===== config.mk =====
export PLATFORM = asap7
export DESIGN_NAME = dr_ald_pipe
export DESIGN_NICKNAME = d
export VERILOG_FILES = /design/src/rtl/dr_ald_pkg.sv /design/src/rtl/ald_antilog_shift.sv /design/src/rtl/dr_ald_pipe.sv
export SDC_FILE = /design/constraint.sdc
export NUM_CORES = 1
export LEC_CHECK = 0
export BUFFER_PORTS_ARGS = -buffer_cell BUFx4_ASAP7_75t_R
export CORE_MARGIN = 1
export CORE_UTILIZATION = 63
export CORNER = TC
export CTS_BUF_LIST = BUFx4_ASAP7_75t_R
export DETAILED_ROUTE_END_ITERATION = 7
export GPL_ROUTABILITY_DRIVEN = 0
export PLACE_DENSITY = 0.95
export RECOVER_POWER = 100
export SKIP_CTS_REPAIR_TIMING = 1
export SYNTH_ARGS = -nofsm -noshare
export SYNTH_HDL_FRONTEND = slang
export SYNTH_HIERARCHICAL = 1
export SYNTH_MINIMUM_KEEP_SIZE = 0
export SYNTH_SLANG_ARGS = --single-unit

===== constraint.sdc =====
# times in ps, capacitances in fF
create_clock -name i_clk -period 704 [get_ports i_clk]
set_clock_uncertainty 15 [all_clocks]
set_input_delay 105.6 -clock i_clk [delete_from_list [all_inputs] [get_ports i_clk]]
set_output_delay 105.6 -clock i_clk [all_outputs]
set_load 0.5 [all_outputs]

===== src/rtl/dr_ald_pkg.sv =====
// Shared definitions for the dynamic-range approximate log divider.
package dr_ald_pkg;

  // Widest operand the divider is built for; the exponent type is sized for it.
  localparam int PKG_DW = 16;
  localparam int K_W    = $clog2(PKG_DW);

  // Signed exponent difference, with headroom for the borrow decrement.
  typedef logic signed [K_W+1:0] exp_t;

  // Largest positive quotient for the widest operand.
  localparam logic [PKG_DW-1:0] QMAX = {1'b0, {(PKG_DW-1){1'b1}}};

  // Leading-one position; an all-zero input reports 0.
  function automatic logic [K_W-1:0] lod(input logic [PKG_DW-1:0] v);
    lod = '0;
    for (int i = 0; i < PKG_DW; i++) begin
      if (v[i]) lod = K_W'(i);
    end
  endfunction

endpackage


===== src/rtl/ald_antilog_shift.sv =====
// Antilog: scales the log-domain mantissa by 2^(e - M_WIDTH) and saturates
// the magnitude to the largest positive quotient.
module ald_antilog_shift
  import dr_ald_pkg::*;
#(
  parameter int DWIDTH  = 16,
  parameter int M_WIDTH = 6
) (
  input  logic [M_WIDTH:0]  mant,
  input  exp_t              e,
  output logic [DWIDTH-1:0] mag
);

  // Wide enough that the largest left shift never drops set bits.
  localparam int WW = DWIDTH + M_WIDTH + 2;
  localparam logic [PKG_DW-1:0] SAT_W = QMAX >> (PKG_DW - DWIDTH);
  localparam logic [DWIDTH-1:0] SAT   = SAT_W[DWIDTH-1:0];

  function automatic logic [DWIDTH-1:0] sat_mag(input logic [WW-1:0] v);
    if (v > WW'(SAT)) sat_mag = SAT;
    else              sat_mag = v[DWIDTH-1:0];
  endfunction

  logic [WW-1:0] wide;
  int            e_i;

  // Shift left for large exponents, truncating right shift otherwise.
  always_comb begin
    e_i  = int'(e);
    wide = '0;
    if (e_i >= M_WIDTH) begin
      wide = WW'(mant) << (e_i - M_WIDTH);
    end else if ((M_WIDTH - e_i) < (M_WIDTH + 2)) begin
      wide = WW'(mant) >> (M_WIDTH - e_i);
    end
    mag = sat_mag(wide);
  end

endmodule


===== src/rtl/dr_ald_pipe.sv =====
// Pipelined signed approximate divider, q ~ a / b, computed as a subtraction
// in the log domain with truncated mantissas whose LSB is forced to 1.
// Operands are registered on acceptance, then pass through sign/LOD,
// mantissa subtraction and antilog stages into the output register.
module dr_ald_pipe
  import dr_ald_pkg::*;
#(
  parameter int DWIDTH  = 16,
  parameter int M_WIDTH = 6
) (
  input  logic                     i_clk,
  input  logic                     i_rst_n,
  input  logic                     i_valid,
  output logic                     o_ready,
  input  logic signed [DWIDTH-1:0] i_a,
  input  logic signed [DWIDTH-1:0] i_b,
  output logic                     o_valid,
  input  logic                     i_ready,
  output logic signed [DWIDTH-1:0] o_q,
  output logic                     o_dz
);

  localparam logic [PKG_DW-1:0] SAT_W = QMAX >> (PKG_DW - DWIDTH);
  localparam logic [DWIDTH-1:0] SAT   = SAT_W[DWIDTH-1:0];

  // Exact magnitude; the most negative value maps onto 2^(DWIDTH-1).
  function automatic logic [DWIDTH-1:0] abs_mag(input logic signed [DWIDTH-1:0] v);
    logic [DWIDTH-1:0] u;
    u = v;
    abs_mag = u[DWIDTH-1] ? (~u + DWIDTH'(1)) : u;
  endfunction

  // Truncated fraction below the leading one, with the LSB forced to 1.
  function automatic logic [M_WIDTH-1:0] trunc_frac(input logic [DWIDTH-1:0] m,
                                                    input logic [K_W-1:0]    k);
    logic [DWIDTH-1:0] n;
    n = m << (DWIDTH - 1 - int'(k));
    trunc_frac = {n[DWIDTH-2 -: M_WIDTH-1], 1'b1};
  endfunction

  function automatic logic signed [DWIDTH-1:0] apply_sign(input logic neg,
                                                          input logic [DWIDTH-1:0] m);
    apply_sign = neg ? $signed(DWIDTH'(0) - m) : $signed(m);
  endfunction

  logic vld_p0, vld_p1, vld_p2, vld_p3;
  logic ld_p0, ld_p1, ld_p2, ld_p3;

  // A stage loads when empty or when its occupant moves on this edge.
  assign ld_p3   = !vld_p3 || i_ready;
  assign ld_p2   = !vld_p2 || ld_p3;
  assign ld_p1   = !vld_p1 || ld_p2;
  assign ld_p0   = !vld_p0 || ld_p1;
  assign o_ready = ld_p0;
  assign o_valid = vld_p3;

  // Stage valid bits; reset discards everything in flight.
  always_ff @(posedge i_clk or negedge i_rst_n) begin
    if (!i_rst_n) begin
      vld_p0 <= 1'b0;
      vld_p1 <= 1'b0;
      vld_p2 <= 1'b0;
      vld_p3 <= 1'b0;
    end else begin
      if (ld_p0) vld_p0 <= i_valid;
      if (ld_p1) vld_p1 <= vld_p0;
      if (ld_p2) vld_p2 <= vld_p1;
      if (ld_p3) vld_p3 <= vld_p2;
    end
  end

  // ---- p0: accepted operands ----
  logic signed [DWIDTH-1:0] a_p0, b_p0;

  // Capture operands on an input transfer.
  always_ff @(posedge i_clk) begin
    if (ld_p0 && i_valid) begin
      a_p0 <= i_a;
      b_p0 <= i_b;
    end
  end

  // ---- p1: sign, magnitudes, leading-one positions, zero flags ----
  logic [DWIDTH-1:0] mag_a_s1, mag_b_s1, mag_a_p1, mag_b_p1;
  logic [K_W-1:0]    ka_p1, kb_p1;
  logic              sign_p1, aneg_p1, za_p1, zb_p1;

  assign mag_a_s1 = abs_mag(a_p0);
  assign mag_b_s1 = abs_mag(b_p0);

  // Register sign/LOD results.
  always_ff @(posedge i_clk) begin
    if (ld_p1 && vld_p0) begin
      sign_p1  <= a_p0[DWIDTH-1] ^ b_p0[DWIDTH-1];
      aneg_p1  <= a_p0[DWIDTH-1];
      mag_a_p1 <= mag_a_s1;
      mag_b_p1 <= mag_b_s1;
      ka_p1    <= lod(PKG_DW'(mag_a_s1));
      kb_p1    <= lod(PKG_DW'(mag_b_s1));
      za_p1    <= (a_p0 == '0);
      zb_p1    <= (b_p0 == '0);
    end
  end

  // ---- p2: log-domain subtraction ----
  logic [M_WIDTH-1:0] xa_s2, xb_s2, diff_s2;
  logic               borrow_s2;
  logic [M_WIDTH:0]   mant_s2, mant_p2;
  exp_t               e_s2, e_p2;
  logic               sign_p2, aneg_p2, za_p2, zb_p2;

  // Both branches reduce to {1, xa - xb mod 2^M_WIDTH}: on a borrow,
  // 2^(M_WIDTH+1) + xa - xb still lies between 2^M_WIDTH and 2^(M_WIDTH+1).
  always_comb begin
    xa_s2     = trunc_frac(mag_a_p1, ka_p1);
    xb_s2     = trunc_frac(mag_b_p1, kb_p1);
    borrow_s2 = (xa_s2 < xb_s2);
    diff_s2   = xa_s2 - xb_s2;
    mant_s2   = {1'b1, diff_s2};
    e_s2      = $signed({2'b00, ka_p1}) - $signed({2'b00, kb_p1})
              - (borrow_s2 ? exp_t'(1) : exp_t'(0));
  end

  // Register mantissa, exponent and flags.
  always_ff @(posedge i_clk) begin
    if (ld_p2 && vld_p1) begin
      mant_p2 <= mant_s2;
      e_p2    <= e_s2;
      sign_p2 <= sign_p1;
      aneg_p2 <= aneg_p1;
      za_p2   <= za_p1;
      zb_p2   <= zb_p1;
    end
  end

  // ---- p3: antilog, sign and zero handling, output register ----
  logic [DWIDTH-1:0]        mag_s3;
  logic signed [DWIDTH-1:0] q_s3, q_p3;
  logic                     dz_s3, dz_p3;

  ald_antilog_shift #(
    .DWIDTH (DWIDTH),
    .M_WIDTH(M_WIDTH)
  ) u_antilog (
    .mant(mant_p2),
    .e   (e_p2),
    .mag (mag_s3)
  );

  // Divide-by-zero saturates toward the dividend's sign; 0/0 gives 0.
  always_comb begin
    q_s3  = apply_sign(sign_p2, mag_s3);
    dz_s3 = 1'b0;
    if (zb_p2) begin
      dz_s3 = 1'b1;
      q_s3  = za_p2 ? '0 : apply_sign(aneg_p2, SAT);
    end else if (za_p2) begin
      q_s3 = '0;
    end
  end

  // Output register holds its value while the consumer stalls.
  always_ff @(posedge i_clk or negedge i_rst_n) begin
    if (!i_rst_n) begin
      q_p3  <= '0;
      dz_p3 <= 1'b0;
    end else if (ld_p3 && vld_p2) begin
      q_p3  <= q_s3;
      dz_p3 <= dz_s3;
    end
  end

  assign o_q  = q_p3;
  assign o_dz = dz_p3;

endmodule


==> results.toml, run 1 <==
[logic_synthesis]
synthAdderAreaFrac = 0.00612
synth_async_sr_flop_share = 0.193
netlist_instances = 1160
ys_top_cells_by_area = "DFFHQNx1, AO21x1, DFFASRHQNx1"
synth-main-ff-cell = "DFFHQNx1"
synth-xor-area-share = 0.0531
synthSimpleGateAreaFrac = 0.273
ys_ff_latch = 109
yosysMostFrequentCell = "AO21x1"
synth_compound_area_frac = 0.310
synthDistinctLibCells = 51
synth.largest_area_cell = "DFFHQNx1"
syn_area_um2 = 133
synth_comb_area_leader = "compound AO/OA/AOI/OAI gates"
avgSynthCellArea_um2 = 0.115
yosysWarnings = 33
synth_top_cell_area_share = 0.192
synth-seq-area-share = 0.252
synth_common_cells = "AO21x1, INVx1, DFFHQNx1"

[drt]
m3_length_um = 1210
highest_layer = "M5"
drt-total-wl_um = 2230
m2_length_um = 820
wl_per_cell_um = 1.74
drcViolationCount = 0
vias = 9608
vias_per_cell = 7.51
dr.pass1.iters = 4
postRouteAntennaNets = 0
wl_m4_um = 164
drtIter0Drc = 384

[sta]
worst_pin_slew_ps = 214
drv_slew = 0
fmax_mhz = 1520
slew_headroom = 0.333
fin_crit_sh = 0.936
post-route-min-period_ps = 659
hold_viol = 0
rsz0062_at_grt = "no"
setup_viol = 0
fin_setup_tns_ps = 0

[placed_design]
dpl.hpwl_um = 1740
numPortBuffers = 54
place_area_um2 = 136

[worst_setup_path]
critPathKind = "reg -> reg"
path_depth = 19
critical-path-slowest-cell = "DFFHQNx1"
reg2reg_from = "e_p2[1]"
critPathArrivalTime_ps = 709
startpoint = "e_p2[1]"
path_max_fanout = 18
worstPathRequired_ps = 754
end_kind = "flop"
ff2ff_setup_slack_ps = 45
critPathBufInv = 2
cpLargestDelayFamily = "compound AO/OA/AOI/OAI gates"
path_common_cell = "OA21x2"
timing.critical_path.to = "o_q[15]"
cp_cell_sequence = "INVx1 > BUFx3 > XNOR2x2 > AND2x4 > AO22x2 > OA21x2 > OA21x2 > NOR3x2 > OAI21x1 > OR5x1 > NOR2x1 > NOR2x1 > AO21x1 > OR3x1 > OR3x1 > OA21x2 > XOR2x2 > OA211x2 > AO21x1"
slowest_delay_ps = 53
rr_worst_depth = 19
start_kind = "flop"
worstReg2RegEnd = "o_q[15]"

[clock_tree]
cts_buffer_depth = 2
clk_latency_ps = 70
cts_num_sinks = 109
cts_tree = "built"
htree_levels = 3
cts_buffers = 9
clkTransAtPathRegs_ps = 33
root_buffer = "BUFx4"

[floorplanning]
num_rows = 53
dieArea_um2 = 274
start_util = 0.644
die_x_um = 16.5
core_area_um2 = 207
die_h_um = 16.5
io_pins = 55

[power]
ir_worst_vdd_mv = 5.49
power_density_mw_per_mm2 = 10900
p_leak_nw = 105

[layout]
fin_util = 0.664
fin_nets = 1209
drive_above_1_share = 0.302
syn2layout_area_growth_pct = 3.13
fin_area_um2 = 138
n_antenna_cell = 0

[global_routing]
grt_max_degree = 48
grt-ovfl-total = 0
grtUsageTotal = 0.0979
grt_pass1_wl_um = 3760
grt_pass1_vias = 8708

[outcome]
outcome = "finished clean"

[worst_hold_path]
min_path_type = "in -> async"

[job]
cap_viol_max_count = 0
layout make-up:
class                   instances  area (um2)
multi-input cells             820        85.3
fillers                      1044        69.6
flip-flops and latches        109        33.6
repair buffers                 67        6.58
inverters                     130        5.73
well taps                     106        3.09
tie cells                      32        1.40
clock buffers                  11        1.12
clock inverters                 5       0.627
stage by stage:
stage	total power, mW	setup slack, ps	hold WS [ps]	std cells
finish	1.50	45.4	27.1	1280
global route	1.56	22.2	24.5	1280
CTS	1.51	49.4	20.6	1280
detailed placement	1.42	53.5	37.5	1264
global placement	1.40	61.6	36.6	1264
floorplan	1.35	76.3	35.2	1189
report_power, final:
group	internal, mW	total [mW]	leakage, nW	switching, mW
logic	0.549	1.07	79.2	0.524
registers	0.273	0.336	23.9	0.0633
clock network	0.0318	0.0943	1.79	0.0625
placed cells by master (no fill, tap or decap), types with 51 or more instances in the layout:
cell and n:
NAND2x1 86, OA211x2 53, BUFx4 64, AND2x2 66
NOR2x1 73, AO21x1 133, OR3x1 51, INVx1 129
AND3x1 53, DFFHQNx1 88, OA21x2 70
metal layers:
metal	track usage	vias to the layer above
M1	-	3937
M2	0.218	5161
M3	0.215	470
M4	0.0174	40
M5	0.0213	0
M6	0	0
M7	0	-
worst min path at each step:
stage                         endpoint  slack (ps)  cells after the start
after floorplan           mag_b_p1[14]          35                      1
after global placement    mag_b_p1[14]          37                      1
after detailed placement  mag_b_p1[14]          38                      1
after CTS                       o_q[1]          21                      1
after global routing            o_q[4]          24                      1
final                           o_q[4]          27                      1
cells by family after synthesis:
family | after synthesis
other | 3
AO/OA/AOI/OAI | 377
AND/OR/NAND/NOR | 395
adder cells (fa/ha/maj) | 4
flip-flops | 109
buffers and inverters | 228
XOR/XNOR | 44
flip-flops by register name (all words and copies together), names as in the netlist, 4 cells and up:
signal and cells:
a_p0 16, b_p0 16, o_q 16, mag_a_p1 15
mag_b_p1 15, e_p2 5, mant_p2 5, ka_p1 4
kb_p1 4
No activity file was read; power rests on OpenSTA's default activity.
==> inputs of run 2 (changes only) <==
--- a/config.mk
+++ b/config.mk
@@ -7,12 +7,12 @@
 export LEC_CHECK = 0
 export BUFFER_PORTS_ARGS = -buffer_cell BUFx4_ASAP7_75t_R
 export CORE_MARGIN = 1
-export CORE_UTILIZATION = 63
+export CORE_UTILIZATION = 50
 export CORNER = TC
 export CTS_BUF_LIST = BUFx4_ASAP7_75t_R
 export DETAILED_ROUTE_END_ITERATION = 7
 export GPL_ROUTABILITY_DRIVEN = 0
-export PLACE_DENSITY = 0.95
+export PLACE_DENSITY = 0.81
 export RECOVER_POWER = 100
 export SKIP_CTS_REPAIR_TIMING = 1
 export SYNTH_ARGS = -nofsm -noshare
==> results.toml, run 2 (synthesis results as in run 1) <==
[placed_design]
dpl.hpwl_um = 1750
place_area_um2 = 137
numPortBuffers = 54

[layout]
syn2layout_area_growth_pct = 3.63
fillers = 1371
drive_above_1_share = 0.301
fin_nets = 1207
seq_area_um2 = 33.6
final_cell_mix = "AO21x1, INVx1, DFFHQNx1"
fin_area_um2 = 138
multiInputGateArea_um2 = 85.2
n_antenna_cell = 0
final_common_cell = "AO21x1"

[drt]
vias = 9418
dr.pass1.iters = 4
postRouteAntennaNets = 0
vias_per_cell = 7.29
drt-total-wl_um = 2240
drcViolationCount = 0
m2_length_um = 882
drtIter0Drc = 289
m3_length_um = 1180
wl_per_cell_um = 1.73
wl_m4_um = 145

[power]
power_frac_seq = 0.224
comb_power_share = 0.710
p_int_mw = 0.851
power_density_mw_per_mm2 = 10900
clock_power_share = 0.066
ir_worst_vdd_mv = 7.91
p_leak_nw = 105
p_sw_mw = 0.649
p_sw_frac = 0.433

[worst_setup_path]
critPathBufInv = 3
critical-path-slowest-cell = "DFFHQNx1"
path_depth = 20
start_kind = "flop"
cpLargestDelayFamily = "compound AO/OA/AOI/OAI gates"
cp_cell_sequence = "INVx1 > BUFx6f > INVx3 > AOI21x1 > OA21x2 > AOI211x1 > OA31x2 > AO21x2 > NOR3x1 > OAI21x1 > OR5x1 > NOR2x1 > NOR2x1 > AO21x1 > OR3x1 > OR3x1 > OA21x2 > XOR2x2 > OA211x2 > AO21x1"
path_max_fanout = 19
reg2reg_from = "e_p2[0]"
slowest_delay_ps = 54
worstPathRequired_ps = 756
startpoint = "e_p2[0]"
end_kind = "flop"
critPathArrivalTime_ps = 722
rr_worst_depth = 20
critPathKind = "reg -> reg"
ff2ff_setup_slack_ps = 34

[clock_tree]
cts_num_sinks = 109
cts_tree = "built"
htree_levels = 3
clk_latency_ps = 71
clkTransAtPathRegs_ps = 35
root_buffer = "BUFx4"
cts_buffers = 9
cts_buffer_depth = 2

[global_routing]
grtUsageTotal = 0.0802
grt_pass1_wl_um = 3760
grt-ovfl-total = 0
grt_max_degree = 49
grt_pass1_vias = 8529

[floorplanning]
core_area_um2 = 263
io_pins = 55
num_rows = 60
dieArea_um2 = 336
start_util = 0.506
die_h_um = 18.3
die_x_um = 18.3

[sta]
setup_viol = 0
rsz0062_at_grt = "no"
slew_headroom = 0.322
post-route-min-period_ps = 670
drv_slew = 0
worst_pin_slew_ps = 217
fin_crit_sh = 0.951
fmax_mhz = 1490
hold_viol = 0
fin_setup_tns_ps = 0

[outcome]
outcome = "finished clean"

[worst_hold_path]
min_path_type = "in -> async"

[job]
cap_viol_max_count = 0
[run 2: cell types whose count changed in the layout (fill, tap and decap cells not counted), sizes merged]
cell	before	now
INV	134	133
BUF	78	75
CKINVDC	1	3
[run 2: area by class of cell]
type | instances | share of cell area
tie cells | 32 | 0.0101
multi-input cells | 820 | 0.617
clock buffers | 10 | 0.00739
flip-flops and latches | 109 | 0.243
inverters | 130 | 0.0415
repair buffers | 65 | 0.0469
well taps | 120 | 0.0253
clock inverters | 6 | 0.00886
[run 2: power by group through the flow]
stage	Combinational, mW	Sequential, mW	Clock (mW)
5_1_grt	1.11	0.341	0.105
3_3_place_gp	1.06	0.343	0
6_report	1.07	0.336	0.0986
4_1_cts	1.07	0.337	0.100
2_1_floorplan	1.04	0.308	0
3_5_place_dp	1.07	0.345	0
[run 2: path summary, 6_finish.rpt]
check / end
setup / recovery: o_q[15]
hold / removal: o_q[11]
setup reg to reg: o_q[15]
hold reg to reg: mag_b_p1[14]
max in group asynchronous: o_dz
min in group i_clk: o_valid
[run 2: routing by layer]
metal	global-route usage	share of wire
M2	0.186	0.39
M3	0.170	0.53
M4	0.0193	0.065
M5	0.0132	0.013
M6	0	0
M7	0	0
[run 2: through the flow]
stage               power [mW]   util  setup slack [ps]  hold slack [ps]  std cells
floorplan                 1.35      -              76.3             35.2       1189
detailed placement        1.42  0.519              50.5             38.1       1276
finish                    1.50  0.525              34.3             24.2       1292
global route              1.56  0.525              13.5             20.3       1292
CTS                       1.51  0.527              45.7             18.3       1292
global placement          1.40  0.519              57.2             36.9       1276
==> inputs of run 3 (changes only) <==
--- a/config.mk
+++ b/config.mk
@@ -6,12 +6,12 @@
 export NUM_CORES = 1
 export LEC_CHECK = 0
 export BUFFER_PORTS_ARGS = -buffer_cell BUFx4_ASAP7_75t_R
-export CORE_MARGIN = 1
 export CORE_UTILIZATION = 50
 export CORNER = TC
 export CTS_BUF_LIST = BUFx4_ASAP7_75t_R
 export DETAILED_ROUTE_END_ITERATION = 7
 export GPL_ROUTABILITY_DRIVEN = 0
+export MAX_ROUTING_LAYER = M5
 export PLACE_DENSITY = 0.81
 export RECOVER_POWER = 100
 export SKIP_CTS_REPAIR_TIMING = 1
==> results.toml, run 3 (synthesis results as in run 1) <==
[layout]
fin_util = 0.525
multiInputGateArea_um2 = 85.3
final_cell_mix = "AO21x1, INVx1, DFFHQNx1"
final_common_cell = "AO21x1"
syn2layout_area_growth_pct = 3.74
fin_nets = 1207
fillers = 1344
n_antenna_cell = 0
seq_area_um2 = 33.6
drive_above_1_share = 0.302

[floorplanning]
num_rows = 60
io_pins = 55
core_area_um2 = 263
die_h_um = 18.3
die_x_um = 18.3
start_util = 0.506
dieArea_um2 = 336

[sta]
post-route-min-period_ps = 672
drv_slew = 0
worst_pin_slew_ps = 220
fin_setup_tns_ps = 0
fin_crit_sh = 0.955
hold_viol = 0
rsz0062_at_grt = "no"
slew_headroom = 0.313
fmax_mhz = 1490
setup_viol = 0

[worst_setup_path]
critical-path-slowest-cell = "OA211x2"
startpoint = "e_p2[1]"
critPathArrivalTime_ps = 711
critPathBufInv = 3
cp_cell_sequence = "INVx1 > INVx1 > OA211x2 > AO21x1 > OA22x2 > NAND2x1 > OA31x2 > NOR3x2 > BUFx2 > NAND2x1 > NOR2x1 > NOR2x1 > AO21x1 > OR3x1 > OR3x1 > AND2x2 > XNOR2x2 > OAI21x1 > OA21x2"
cpLargestDelayFamily = "compound AO/OA/AOI/OAI gates"
end_kind = "flop"
start_kind = "flop"
reg2reg_from = "e_p2[1]"
critPathKind = "reg -> reg"
path_max_fanout = 14
worstPathRequired_ps = 743
ff2ff_setup_slack_ps = 32
slowest_delay_ps = 63

[job]
cap_viol_max_count = 0

[clock_tree]
htree_levels = 3
cts_buffer_depth = 2
clkTransAtPathRegs_ps = 35
clk_latency_ps = 72
cts_num_sinks = 109
cts_tree = "built"
root_buffer = "BUFx4"
cts_buffers = 9

[drt]
postRouteAntennaNets = 0
wl_m4_um = 138
drt-total-wl_um = 2250
vias_per_cell = 7.23
drtIter0Drc = 332
m3_length_um = 1180
m2_length_um = 911
wl_per_cell_um = 1.74
drcViolationCount = 0
dr.pass1.iters = 4
vias = 9344

[global_routing]
grt_pass1_vias = 8375
grt_max_degree = 49
grt-ovfl-total = 0
grt_pass1_wl_um = 3760
grtUsageTotal = 0.105

[worst_hold_path]
min_path_type = "in -> async"

[power]
power_density_mw_per_mm2 = 10900
ir_worst_vdd_mv = 8.73
p_leak_nw = 105

[outcome]
outcome = "finished clean"

[placed_design]
numPortBuffers = 54
dpl.hpwl_um = 1760
## run 3: per-stage QoR
stage                     worst slack [ps]  instances  hold slack, ps  power (mW)  cell area (um2)
final                                 31.6       1292            24.7        1.50              138
after floorplan                       76.3       1189            35.2        1.35              135
after global placement                56.8       1276            36.8        1.40              137
after CTS                             45.8       1292            19.8        1.51              139
after global routing                  12.2       1292            23.3        1.56              138
after detailed placement              48.5       1276            37.3        1.42              137
## run 3: routing by layer
metal / part of all wire / global-route usage / up-vias
M3: 0.52 / 0.171 / 345
M2: 0.40 / 0.190 / 5038
M4: 0.061 / 0.0149 / 27
M6: 0 / - / 0
M7: 0 / - / -
M5: 0.012 / 0.0121 / 0
M1: - / - / 3934
## run 3: power by group
part	internal (mW)	switching, mW	leakage [nW]	total (mW)
Sequential	0.273	0.0635	23.9	0.336
Combinational	0.548	0.521	79.1	1.07
Clock	0.0315	0.0673	1.96	0.0988
Total	0.852	0.651	105	1.50
## run 3: area by class of cell
cell class                      instances  share of cell area
Multi-Input combinational cell        820               0.617
Clock buffer                           10             0.00738
Clock inverter                          6             0.00907
Tie cell                               32              0.0101
Timing Repair Buffer                   65              0.0467
Tap cell                              120              0.0253
Sequential cell                       109               0.243
Inverter                              130              0.0414
## run 3: final timing paths
kind | cells after the start | endpoint
setup / recovery | 19 | o_q[14]
hold / removal | 1 | o_q[1]
setup reg to reg | 19 | o_q[14]
hold reg to reg | 1 | mag_b_p1[14]
max in group asynchronous | 1 | vld_p0
min in group i_clk | 2 | o_valid
## run 3: worst reg2reg max path, delay by kind of cell (launching register included)
| family | cells | stage delay, ps |
|---|---|---|
| buf+inv | 3 | 139 |
| simple gates | 8 | 190 |
| xor+xnor | 1 | 36 |
| compound gates | 7 | 224 |
| flops | 1 | 53 |
